### config.mk
export PLATFORM = asap7
export DESIGN_NAME = fibonacci_gen
export DESIGN_NICKNAME = d
export VERILOG_FILES = /design/src/rtl/fibonacci_gen.sv
export SDC_FILE = /design/constraint.sdc
export NUM_CORES = 1
export LEC_CHECK = 0
export BUFFER_PORTS_ARGS = -buffer_cell BUFx2_ASAP7_75t_R
export CORE_UTILIZATION = 59
export CORNER = TC
export DETAILED_ROUTE_END_ITERATION = 6
export GPL_ROUTABILITY_DRIVEN = 0
export PLACE_DENSITY = 0.83
export REMOVE_ABC_BUFFERS = 1
export SYNTH_ARGS = -nofsm -noshare
export SYNTH_HDL_FRONTEND = slang
export SYNTH_SLANG_ARGS = --single-unit
### constraint.sdc
# times in ps, capacitances in fF
create_clock -name clk -period 400 [get_ports clk]
set_clock_uncertainty 10 [all_clocks]
set_input_delay 40 -clock clk [delete_from_list [all_inputs] [get_ports clk]]
set_output_delay 40 -clock clk [all_outputs]
set_load 2 [all_outputs]
### src/rtl/fibonacci_gen.sv
// Iterative Fibonacci generator: a start pulse latches n, then F(0)..F(n) appear
// on fib one term per clock; done pulses on F(n) and overflow flags width wrap.
module fibonacci_gen #(
    parameter int WIDTH = 8
) (
    input  logic             clk,
    input  logic             rst,
    input  logic             start,
    input  logic [WIDTH-1:0] n,
    output logic [WIDTH-1:0] fib,
    output logic             busy,
    output logic             done,
    output logic             overflow
);

    typedef enum logic [1:0] {
        IDLE = 2'd0,
        RUN  = 2'd1,
        DONE = 2'd2
    } state_t;

    state_t           state;
    state_t           next_state;

    logic [WIDTH-1:0] prev;
    logic [WIDTH-1:0] curr;
    logic [WIDTH-1:0] count;
    logic [WIDTH-1:0] count_inc;
    logic [WIDTH-1:0] n_lat;
    logic [WIDTH:0]   sum;
    logic             accept;
    logic             last_step;

    assign sum       = {1'b0, prev} + {1'b0, curr};
    assign count_inc = count + WIDTH'(1);
    assign accept    = start && (state != RUN);
    assign last_step = (state == RUN) && (count_inc == n_lat);

    // NOTE: every output of a combinational block gets a default first, so no
    // path through the case statement can leave a latch behind.
    always_comb begin
        next_state = state;
        case (state)
            IDLE, DONE: begin
                if (start) begin
                    next_state = (n == '0) ? DONE : RUN;
                end else begin
                    next_state = IDLE;
                end
            end
            RUN: begin
                if (last_step) begin
                    next_state = DONE;
                end
            end
            default: next_state = IDLE;
        endcase
    end

    // NOTE: clocked state uses non-blocking assignments so every register
    // samples pre-edge values, independent of statement order.
    always_ff @(posedge clk or negedge rst) begin
        if (!rst) begin
            state <= IDLE;
        end else begin
            state <= next_state;
        end
    end

    // DONE->DONE only happens on an accepted n==0 start, so done stays a pulse.
    always_ff @(posedge clk or negedge rst) begin
        if (!rst) begin
            fib      <= '0;
            prev     <= '0;
            curr     <= WIDTH'(1);
            count    <= '0;
            n_lat    <= '0;
            busy     <= 1'b0;
            done     <= 1'b0;
            overflow <= 1'b0;
        end else begin
            busy <= (next_state == RUN);
            done <= (next_state == DONE);
            if (accept) begin
                n_lat    <= n;
                fib      <= '0;
                prev     <= '0;
                curr     <= WIDTH'(1);
                count    <= '0;
                overflow <= 1'b0;
            end else if (state == RUN) begin
                fib   <= curr;
                prev  <= curr;
                curr  <= sum[WIDTH-1:0];
                count <= count_inc;
                // On the final step the sum is F(n+1), a lookahead term beyond F(n).
                if (sum[WIDTH] && !last_step) begin
                    overflow <= 1'b1;
                end
            end
        end
    end

endmodule

==> results, run 1 <==
- The run finished, with violations left.
- The final reports fail on hold timing.
- Clock tree synthesis selected as its root buffer the cell BUFx2_ASAP7_75t_R.
- The routed length per placed instance is 1.61 um.
- In this run, post-CTS hold repair placed 7 buffers.
- The number of instances resized during post-cts repair is 0.
- TritonCTS built the clock tree.
- The number of search-and-repair iterations in the first detailed-routing pass is 3.
- The worst slack on hold paths is -0.929 ps.
- Averaged over all synthesized cells, the footprint is 0.150 sq um.
- In this run the worst path has a maximum fanout of 6.
- The path type of the worst setup path is flip-flop to flip-flop.
- The wire length of the first global-routing pass is between 800 and 900 um.
- The startpoint kind of the worst setup timing path is a flip-flop.
- At the pin with the least slew margin, the transition time is 155 ps.
- Measured along the y axis, the die boundary spans 9.18 um.
- The total power consumption of the routed design is 0.744 mW.
- After layout, the worst path uses 95.6% of the clock period.
- The number of global-route vias before repair is 1938.
- From left edge to right edge, the die measures between 9 and 10 um.
- The synthesized design contains 35 register bits.
- Summed over all layers, the routed wires come to 520 um.
- Ranked by total cell area, the synthesized netlist is headed by DFFASRHQNx1_ASAP7_75t_R 44%, OAI21x1_ASAP7_75t_R 7.3%, OA21x2_ASAP7_75t_R 6.0%, XNOR2x2_ASAP7_75t_R 5.3%, OR3x1_ASAP7_75t_R 4.3%.
- STA puts the critical path data arrival time at 407 ps.
- The remaining number of nets flagged by the antenna check after routing is 0.
- Once layout is complete, the utilization of the core stands at 72.2%.
- In the final layout, the share of cells above drive strength 1 is a little over a third.
- Clock latency on the worst-skew pair, taken at its later pin, is 52 ps.
- For this block, the initial DRC count from the detailed router was 44.
- The synthesized design devotes to its leading area cell type a little over two fifths of total area.
- The worst slack at placement is 19.2 ps.
- The final net count is about 280.
- The post-layout instance area is 36.1 sq um.
- The maximum frequency from static timing analysis is between 2 and 3 GHz.
- The H-tree was split into 2 levels.
- The count of input and output buffers is 21.
- The area of the placeable core is 50.0 sq um.
- STA classifies the critical path endpoint as a flip-flop.
- Detailed routing inserted a total of between 2000 and 2500 vias.
- The initial core utilization is 60.8%.
- The largest total area in the synthesized netlist belongs to DFFASRHQNx1_ASAP7_75t_R.
- Counting distinct cell types in the post-synthesis netlist gives 28.
- The remaining max-slew budget at the tightest pin is 51.5%.
- The share of the Yosys chip area taken by registers is 43.6%.
- The min-delay analysis places its worst path in the category primary input to asynchronous set/reset pin.
- Clock-pin slew was measured on the worst setup and hold paths at 33 ps.
- The I/O pin total is 22.
- In the final timing run, aggregate negative setup slack is 0 ps.
- The number of buffers added by the clock tree synthesis step is 5.
- For this run, the number of Yosys warnings is 1.
- The number of remaining DRC errors is 0.
- In this run the power density over the cells is 20600 nW/um^2.
- Setup repair after global routing left no endpoint under its margin.
- Across the run, the number of max-cap violations was 0.
- The required time at the worst-slack endpoint is 425 ps.
- In this run the cell area of the synthesized design comes to around 30 sq um.
- The area overhead of the layout relative to synthesis is 18.7%.
- After detailed routing, the number of vias per cell comes to 6.56.
- The number of cell rows is 26.
- The worst voltage drop across the vdd grid is 5.09 mV.
- The post-CTS setup buffer count is 0.
- The number of sinks on the clock net is 35.
- Setup violations remaining at the end of the flow were counted as 0.
- The die covers 84.3 sq um.
- The total routing usage reported by global routing is 7.86%.
- The detailed placement HPWL is 366 um.
- The leakage power total is 23.6 nW.
- The placed cell area is 34.8 sq um.
- The hold violation total from the final report came to 2.
- The total congestion overflow is 0.
- The post-synthesis cell count is 203.
- The worst path needs around 380 ps of the cycle, external delays included.
- The maximum number of pins on one net before global-route repair is 36.
- The max-slew violation count was 0.
- The worst path meets setup with 17.7 ps of slack.
- The number of diodes is 0.
- In this run the deepest clock path goes through 2 buffers.
-- final cells by class --
type / instances / area, sq um
clock buffer: 8 / 0.787
fill: 256 / 13.9
inverter: 19 / 0.831
multi-input combinational: 139 / 15.6
sequential: 35 / 13.3
tap: 52 / 1.52
tie: 35 / 1.53
timing repair buffer: 34 / 2.57
-- flip-flops by register name (all words and copies together), names as in the netlist --
| name | count |
|---|---|
| prev | 8 |
| done | 1 |
| curr | 8 |
| overflow | 1 |
| n_lat | 8 |
| busy | 1 |
| count | 8 |
-- cell families (layout without fill, tap and decap cells) --
group	after synthesis	in the layout	synth area share (%)
adder cells (fa/ha/maj)	7	7	3.50
AND/OR/NAND/NOR	52	52	16.0
flip-flops	35	35	43.6
buffers and inverters	28	61	4.89
other	1	35	0.144
AO/OA/AOI/OAI	61	61	21.8
XOR/XNOR	19	19	10.1
-- through the flow --
stage          hold slack (ps)  instances
2_1_floorplan             3.33        228
3_3_place_gp              57.8        307
3_5_place_dp              58.5        307
4_1_cts                  0.914        322
5_1_grt                   1.92        322
6_report                -0.929        322
-- layer usage --
metal	vias up	GRT usage (%)	wire [um]
M3	126	15.7	264
M4	25	2.20	44
M7	-	0	0
M5	0	2.40	16
M6	0	0	0
M2	1172	17.9	194
M1	790	-	-
-- worst max-delay path, stage by stage (launching register included) --
cell,delay [ps]
DFFASRHQNx1_ASAP7_75t_R,81
OA222x2_ASAP7_75t_R,41
OR3x1_ASAP7_75t_R,36
INVx1_ASAP7_75t_R,16
FAx1_ASAP7_75t_R,26
MAJx2_ASAP7_75t_R,36
MAJx2_ASAP7_75t_R,31
MAJx2_ASAP7_75t_R,29
MAJx2_ASAP7_75t_R,27
INVx1_ASAP7_75t_R,8
AO32x1_ASAP7_75t_R,23
-- synthesized netlist by cell type, drive strengths merged --
master and instances:
AO21 14, AND2 4, OA22 2, OA21 18, AND3 4, MAJ 5
XOR2 8, NOR2 3, OA211 2, AOI22 1, NAND3 2, FA 2
BUF 9, OR5 2, AO32 2, XNOR2 11, NAND2 11, OR3 16
OR4 6, OA222 1, OAI21 19, OR2 4, OAI22 2, INV 19
TIEHI 1, DFFASRHQN 35
-- final timing paths --
path	slack, ps	to	cells after the start	start
worst max-delay path	18	overflow	10	prev[2]
worst min-delay path	-0.9	prev[6]	1	rst
worst max register to register	18	overflow	10	prev[2]
worst min register to register	57	prev[3]	1	curr[3]
max in group asynchronous	311	curr[0]	1	rst
min in group clk	6	n_lat[0]	3	n[0]
-- cell usage in the layout (no fill, tap or decap), types with 4 or more instances in the layout --
master / synthesis / final
AO21x1_ASAP7_75t_R: 14 / 14
OA21x2_ASAP7_75t_R: 18 / 18
DFFASRHQNx1_ASAP7_75t_R: 35 / 35
MAJx2_ASAP7_75t_R: 5 / 5
BUFx3_ASAP7_75t_R: 0 / 6
NAND2x1_ASAP7_75t_R: 11 / 11
AND3x1_ASAP7_75t_R: 4 / 4
TIEHIx1_ASAP7_75t_R: 1 / 35
OR3x1_ASAP7_75t_R: 15 / 15
OR4x1_ASAP7_75t_R: 6 / 6
AND2x2_ASAP7_75t_R: 4 / 4
OAI21x1_ASAP7_75t_R: 19 / 19
INVx1_ASAP7_75t_R: 19 / 19
XNOR2x2_ASAP7_75t_R: 10 / 10
XOR2x2_ASAP7_75t_R: 8 / 8
BUFx2_ASAP7_75t_R: 9 / 34
OR2x2_ASAP7_75t_R: 4 / 4
-- power breakdown --
part           switching [mW]  leakage (nW)  internal [mW]
Combinational           0.187          16.5          0.252
Sequential             0.0633          6.23          0.176
Clock                  0.0336         0.887         0.0318
Note: power is estimated with default switching activity, not from simulation.
==> inputs of run 2 (changes only) <==
CORE_UTILIZATION = 30   (was 59)
CTS_CLUSTER_SIZE = 12   (was not set)
PLACE_DENSITY = 0.55   (was 0.83)
==> results, run 2 (same netlist as run 1, synthesis figures left out) <==
- The total congestion overflow was 0 (unchanged).
- The initial core utilization is 30.3% (-30 points).
- The wire length of the first global-routing pass is 914 um (+6.2%).
- The clock latency on the worst-skew pair is 53 ps (about the same).
- The number of design-rule violations left by the first detailed-router iteration came to 74 (+68%).
- The run finished, with violations left.
- TritonCTS built the clock tree.
- The largest fanout on the critical path is 5 (-1).
- The width of the die came to 12.1 um (+31%).
- The overall die height is 12.1 um (+31%).
- The area overhead of the layout relative to synthesis is 20.8%.
- The worst slack on hold paths is -6.32 ps (-5.39 ps).
- The routed length per placed instance came to 1.61 um (-0.28%).
- The startpoint kind of the worst setup timing path is a flip-flop.
- The critical path's largest stage delay was 79 ps (-2 ps).
- The reported max-cap violation count is 0 (unchanged).
- The detailed-route via count was 2078 (-1.7%).
- The placed cell area came to 35.5 sq um (+1.8%).
- The number of diodes came to 0 (unchanged).
- The remaining number of nets flagged by the antenna check after routing is 0 (unchanged).
- The M2 wire length came to 230 um (+19%).
- The maximum frequency from static timing analysis came to 2.63 GHz (+0.41%).
- The maximum number of pins on one net before global-route repair is 36 (unchanged).
- The path depth of the worst reg2reg path is 10 (unchanged).
- The number of search-and-repair iterations in the first detailed-routing pass was 3 (unchanged).
- The final critical path time including I/O delays and setup came to 381 ps (-1.56 ps).
- The post-layout instance area was 36.8 sq um (+1.8%).
- The area of the placeable core came to 100 sq um (+100%).
- The maximum number of buffers from clock root to sink is 2 (unchanged).
- The number of sinks on the clock net is 35 (unchanged).
- The final reports fail on hold timing.
- The I/O pin total was 22 (unchanged).
- The worst slack at placement came to 17.4 ps (-1.83 ps).
- The final-report setup violation count is 0 (unchanged).
- The leakage power total was 23.6 nW (unchanged).
- The count of H-tree levels built during CTS is 2 (unchanged).
- The critical path goes through OA211x2 -> OR3x1 -> INVx1 -> FAx1 -> MAJx2 -> MAJx2 -> MAJx2 -> MAJx2 -> INVx1 -> AO32x1.
- The final critical-path share of the clock period came to 95.2% (-0.39 points).
- The detailed placement HPWL is 390 um (+6.7%).
- The required time at the worst-slack endpoint came to 424 ps (about the same).
- The max-slew violation count is 0 (unchanged).
- The number of remaining DRC errors is 0 (unchanged).
- The hold violation total from the final report came to 3 (+1).
- The worst setup path is of the flip-flop to flip-flop kind.
- For this design, the slowest cell found on the critical path is DFFASRHQNx1_ASAP7_75t_R.
- The M3 layer wire length in the routed design was 281 um (+6.4%).
- The count of input and output buffers was 21 (unchanged).
- The summed negative setup slack over all endpoints came to 0 ps (unchanged).
- The number of hold-repair buffers added at the cts stage is 7 (unchanged).
- The number of buffers added by the clock tree synthesis step came to 5 (unchanged).
- The arrival time reported for the critical path endpoint is 405 ps (-2 ps).
- The highest layer touched by signal routing is M5.
- The fraction of layout instances using a drive strength above 1 came to 35.9% (unchanged).
- The number of global-route vias before repair is 1958 (+1.0%).
- Setup repair after global routing left no endpoint under its margin.
- The clock transition at the registers of the reported paths is 32 ps (about the same).
- The cell that appears most often on the critical path is MAJx2_ASAP7_75t_R.
- In the layout the commonest cells are 35 x DFFASRHQNx1_ASAP7_75t_R, 35 x TIEHIx1_ASAP7_75t_R, 34 x BUFx2_ASAP7_75t_R.
- The power per cell area is 20200 nW/um^2 (-1.9%).
- The post-CTS setup buffer count was 0 (unchanged).
- The number of instances resized during post-cts repair is 0 (unchanged).
- The utilization of the core after routing is 36.6% (-36 points).
- The path class of the tightest hold or removal check is primary input to asynchronous set/reset pin.
- The M4 wirelength from detailed routing is 19 um (-57%).
- The die footprint is 146 sq um (+73%).
- The total routing usage reported by global routing came to 4.82% (-3.0 points).
- The remaining max-slew budget at the tightest pin is 46.1% (-5.5 points).
- The number of cell rows is 37 (+42%).
- The total power consumption of the routed design was 0.743 mW (-0.14%).
- The final worst-path setup slack came to 19.3 ps (+1.56 ps).
- The average via count per standard cell is 6.04 (-7.9%).
- The worst voltage drop across the vdd grid is 3.53 mV (-31%).
- The cell at the root of the clock tree is BUFx2_ASAP7_75t_R.
- The worst setup path is captured at a flip-flop.
- The final net count is 282 (unchanged).
- The slew of the pin with the lowest slew margin is 173 ps (+17.5 ps).
- The total length of routed wires was 554 um (+6.5%).
run 2: cell counts in the layout (fill, tap and decap cells not counted):
Identical to the previous run, type by type.
run 2: where the power goes:
| group | switching [mW] | leakage (nW) | internal, mW | total, mW |
|---|---|---|---|---|
| Sequential | 0.0638 | 6.23 | 0.176 | 0.240 |
| Clock | 0.0346 | 0.887 | 0.0318 | 0.0665 |
| Combinational | 0.185 | 16.5 | 0.252 | 0.437 |
| Total | 0.283 | 23.6 | 0.460 | 0.743 |
run 2: critical path, delay by kind of cell (launching register included):
family	cells	cell delay, ps
compound gates	2	65
fa+ha+maj	5	149
buf+inv	2	24
flops	1	79
simple gates	1	35
run 2: area by class of cell:
class | instances | area (sq um)
clock buffer | 8 | 0.787
tap | 74 | 2.16
sequential | 35 | 13.3
inverter | 19 | 0.831
multi-input combinational | 139 | 15.6
timing repair buffer | 34 | 2.57
tie | 35 | 1.53
fill | 498 | 63.6
run 2: final timing paths:
check | startpoint | endpoint | slack [ps]
worst max-delay path | curr[2] | overflow | 19
worst min-delay path | rst | n_lat[2] | -6
worst max register to register | curr[2] | overflow | 19
worst min register to register | curr[2] | prev[2] | 54
max in group asynchronous | rst | curr[0] | 309
min in group clk | n[0] | n_lat[0] | 8
run 2: metal layers:
metal	GRT usage, %	vias to the layer above
M7	0	-
M6	0	0
M5	2.00	0
M4	1.14	24
M3	9.69	65
M2	10.8	1199
M1	-	790
run 2: metrics by stage:
| step | cells | hold WS, ps |
|---|---|---|
| 2_1_floorplan | 228 | 3.33 |
| 3_3_place_gp | 329 | 55.4 |
| 3_5_place_dp | 329 | 56.6 |
| 4_1_cts | 344 | 2.95 |
| 5_1_grt | 344 | 2.52 |
| 6_report | 344 | -6.32 |
==> inputs of run 3 (changes only) <==
BUFFER_PORTS_ARGS = not set   (was -buffer_cell BUFx2_ASAP7_75t_R)
DONT_BUFFER_PORTS = 1   (was not set)
PLACE_DENSITY = 0.53   (was 0.55)
==> results, run 3 (same netlist as run 1, synthesis figures left out) <==
- The run finished, with violations left.
- The final reports fail on hold timing.
- The critical path capture point type is a flip-flop.
- The slew of the pin with the lowest slew margin came to 165 ps (-7.47 ps).
- The summed negative setup slack over all endpoints is 0 ps (unchanged).
- The number of remaining DRC errors is 0 (unchanged).
- The average via count per standard cell is 6.12 (+1.2%).
- Setup repair after global routing left no endpoint under its margin.
- The total routing usage reported by global routing is 5.09% (+0.26 points).
- The number of cell rows came to 37 (unchanged).
- The final cell count without fillers is 336 (-2.3%).
- The max-slew violation count is 0 (unchanged).
- The switching part of the total was 38.2% (+0.067 points).
- The startpoint kind of the worst setup timing path is a flip-flop.
- Leaving out fill and tap cells, the most frequent cells in the layout are 35 x DFFASRHQNx1_ASAP7_75t_R, 35 x TIEHIx1_ASAP7_75t_R, 24 x BUFx2_ASAP7_75t_R.
- The hold violation total from the final report is 3 (unchanged).
- The sequential cell fraction of total power is 32.3% (about the same).
- The initial core utilization is 30.3% (unchanged).
- The reported max-cap violation count is 0 (unchanged).
- The area of the placeable core is 100 sq um (unchanged).
- The number of diodes is 0 (unchanged).
- The cell-internal power came to 0.459 mW (-0.20%).
- The area overhead of the layout relative to synthesis is 19.0%.
- The portion of total power attributed to combinational logic is 58.8% (about the same).
- The number of search-and-repair iterations in the first detailed-routing pass is 2 (-1).
- The maximum frequency from static timing analysis came to 2.62 GHz (-0.19%).
- The maximum number of pins on one net before global-route repair is 36 (unchanged).
- The number of cells after detailed placement was 310 (-5.8%).
- The wire length of the first global-routing pass came to 954 um (+4.4%).
- The overall die height came to 12.1 um (unchanged).
- The die footprint is 146 sq um (unchanged).
- The number of hold-repair buffers added at the cts stage is 18 (+11).
- The critical path's largest stage delay is 79 ps (about the same).
- The post-CTS setup buffer count is 0 (unchanged).
- The I/O pin total is 22 (unchanged).
- The clock network fraction of design power is 9.0% (about the same).
- The number of design-rule violations left by the first detailed-router iteration was 73 (-1.4%).
- The final-report setup violation count is 0 (unchanged).
- The most used cell along the critical path is MAJx2_ASAP7_75t_R.
- The required time at the worst-slack endpoint is 426 ps (+2 ps).
- The final critical-path share of the clock period came to 95.4% (+0.18 points).
- The clock transition at the registers of the reported paths was 33 ps (about the same).
- The routed length per placed instance came to 1.71 um (+6.4%).
- The critical path goes through OA211x2 -> OR3x1 -> INVx1 -> FAx1 -> MAJx2 -> MAJx2 -> MAJx2 -> MAJx2 -> INVx1 -> AO32x1.
- The fraction of layout instances using a drive strength above 1 is 34.0% (-2.0 points).
- The clock latency on the worst-skew pair is 53 ps (about the same).
- The detailed placement HPWL is 401 um (+2.9%).
- The number of buffers added by the clock tree synthesis step is 5 (unchanged).
- The switching power was 0.283 mW (about the same).
- The number of sinks on the clock net was 35 (unchanged).
- The count of input and output buffers came to 0 (-100%).
- TritonCTS built the clock tree.
- The final net count is 274 (-2.8%).
- The final critical path time including I/O delays and setup was 381 ps (+0.733 ps).
- The worst slack on hold paths was -1.70 ps (+4.62 ps).
- The worst voltage drop across the vdd grid came to 5.57 mV (+58%).
- The count of H-tree levels built during CTS is 2 (unchanged).
- The total length of routed wires is 576 um (+4.0%).
- The number of global-route vias before repair was 1918 (-2.0%).
- The standard cell with the maximum stage delay on the critical path is DFFASRHQNx1_ASAP7_75t_R.
- The maximum number of buffers from clock root to sink is 2 (unchanged).
- The detailed-route via count came to 2055 (-1.1%).
- The remaining number of nets flagged by the antenna check after routing is 0 (unchanged).
- The worst hold-check path type is primary input to asynchronous set/reset pin.
- The width of the die came to 12.1 um (unchanged).
- The power per cell area is 20500 nW/um^2 (+1.4%).
- The path depth of the worst reg2reg path came to 10 (unchanged).
- The number of instances resized during post-cts repair is 0 (unchanged).
- The largest fanout on the critical path came to 5 (unchanged).
- The leakage power total is 23.2 nW (-1.6%).
- The total congestion overflow was 0 (unchanged).
- The arrival time reported for the critical path endpoint is 407 ps (+2 ps).
- The remaining max-slew budget at the tightest pin is 48.4% (+2.3 points).
- The worst setup path is of the flip-flop to flip-flop kind.
- The cell at the root of the clock tree is BUFx2_ASAP7_75t_R.
==> run 3: stage by stage <==
stage | worst slack (ps) | hold WS [ps] | instance area [sq um] | power [mW] | util [%]
finish | 18.5 | -1.70 | 36.2 | 0.742 | 36.1
global route | 6.25 | 0.948 | 36.2 | 0.775 | 36.1
CTS | 17.5 | 0.885 | 36.2 | 0.747 | 36.1
detailed placement | 19.2 | 7.71 | 34.1 | 0.665 | 34.0
global placement | 23.9 | 7.28 | 34.1 | 0.662 | 34.0
floorplan | 8.80 | 3.33 | 31.3 | 0.613 | -
==> run 3: layout make-up <==
type | instances | area, sq um
Fill cell | 506 | 64.1
Clock buffer | 8 | 0.787
Inverter | 19 | 0.831
Tap cell | 74 | 2.16
Sequential cell | 35 | 13.3
Tie cell | 35 | 1.53
Multi-Input combinational cell | 139 | 15.6
Timing Repair Buffer | 26 | 2.01
==> run 3: power by group through the flow <==
| stage | registers [mW] | clock network [mW] | logic [mW] |
|---|---|---|---|
| after CTS | 0.240 | 0.0680 | 0.439 |
| after detailed placement | 0.244 | 0 | 0.421 |
| after floorplan | 0.242 | 0 | 0.371 |
| final | 0.240 | 0.0664 | 0.436 |
| after global placement | 0.243 | 0 | 0.419 |
| after global routing | 0.246 | 0.0707 | 0.458 |
==> run 3: final timing paths <==
| path | from | endpoint | slack (ps) |
|---|---|---|---|
| worst max-delay path | curr[2] | overflow | 19 |
| min in group clk | n[2] | done | 5 |
| worst max register to register | curr[2] | overflow | 19 |
| worst min-delay path | rst | prev[3] | -2 |
| worst min register to register | curr[3] | prev[3] | 51 |
| max in group asynchronous | rst | curr[0] | 307 |
==> run 3: critical path, delay by kind of cell, from the launching register on <==
family                   cells  cell delay, ps
AND/OR/NAND/NOR              1              35
AO/OA/AOI/OAI                2              65
flip-flops                   1              79
buffers and inverters        2              24
adder cells (fa/ha/maj)      5             151
==> run 3: routing by layer <==
layer	routed length (um)	GRT usage, %
M2	234	11.3
M3	290	10.0
M4	23	1.17
M5	28	2.47
M6	0	0
M7	0	0
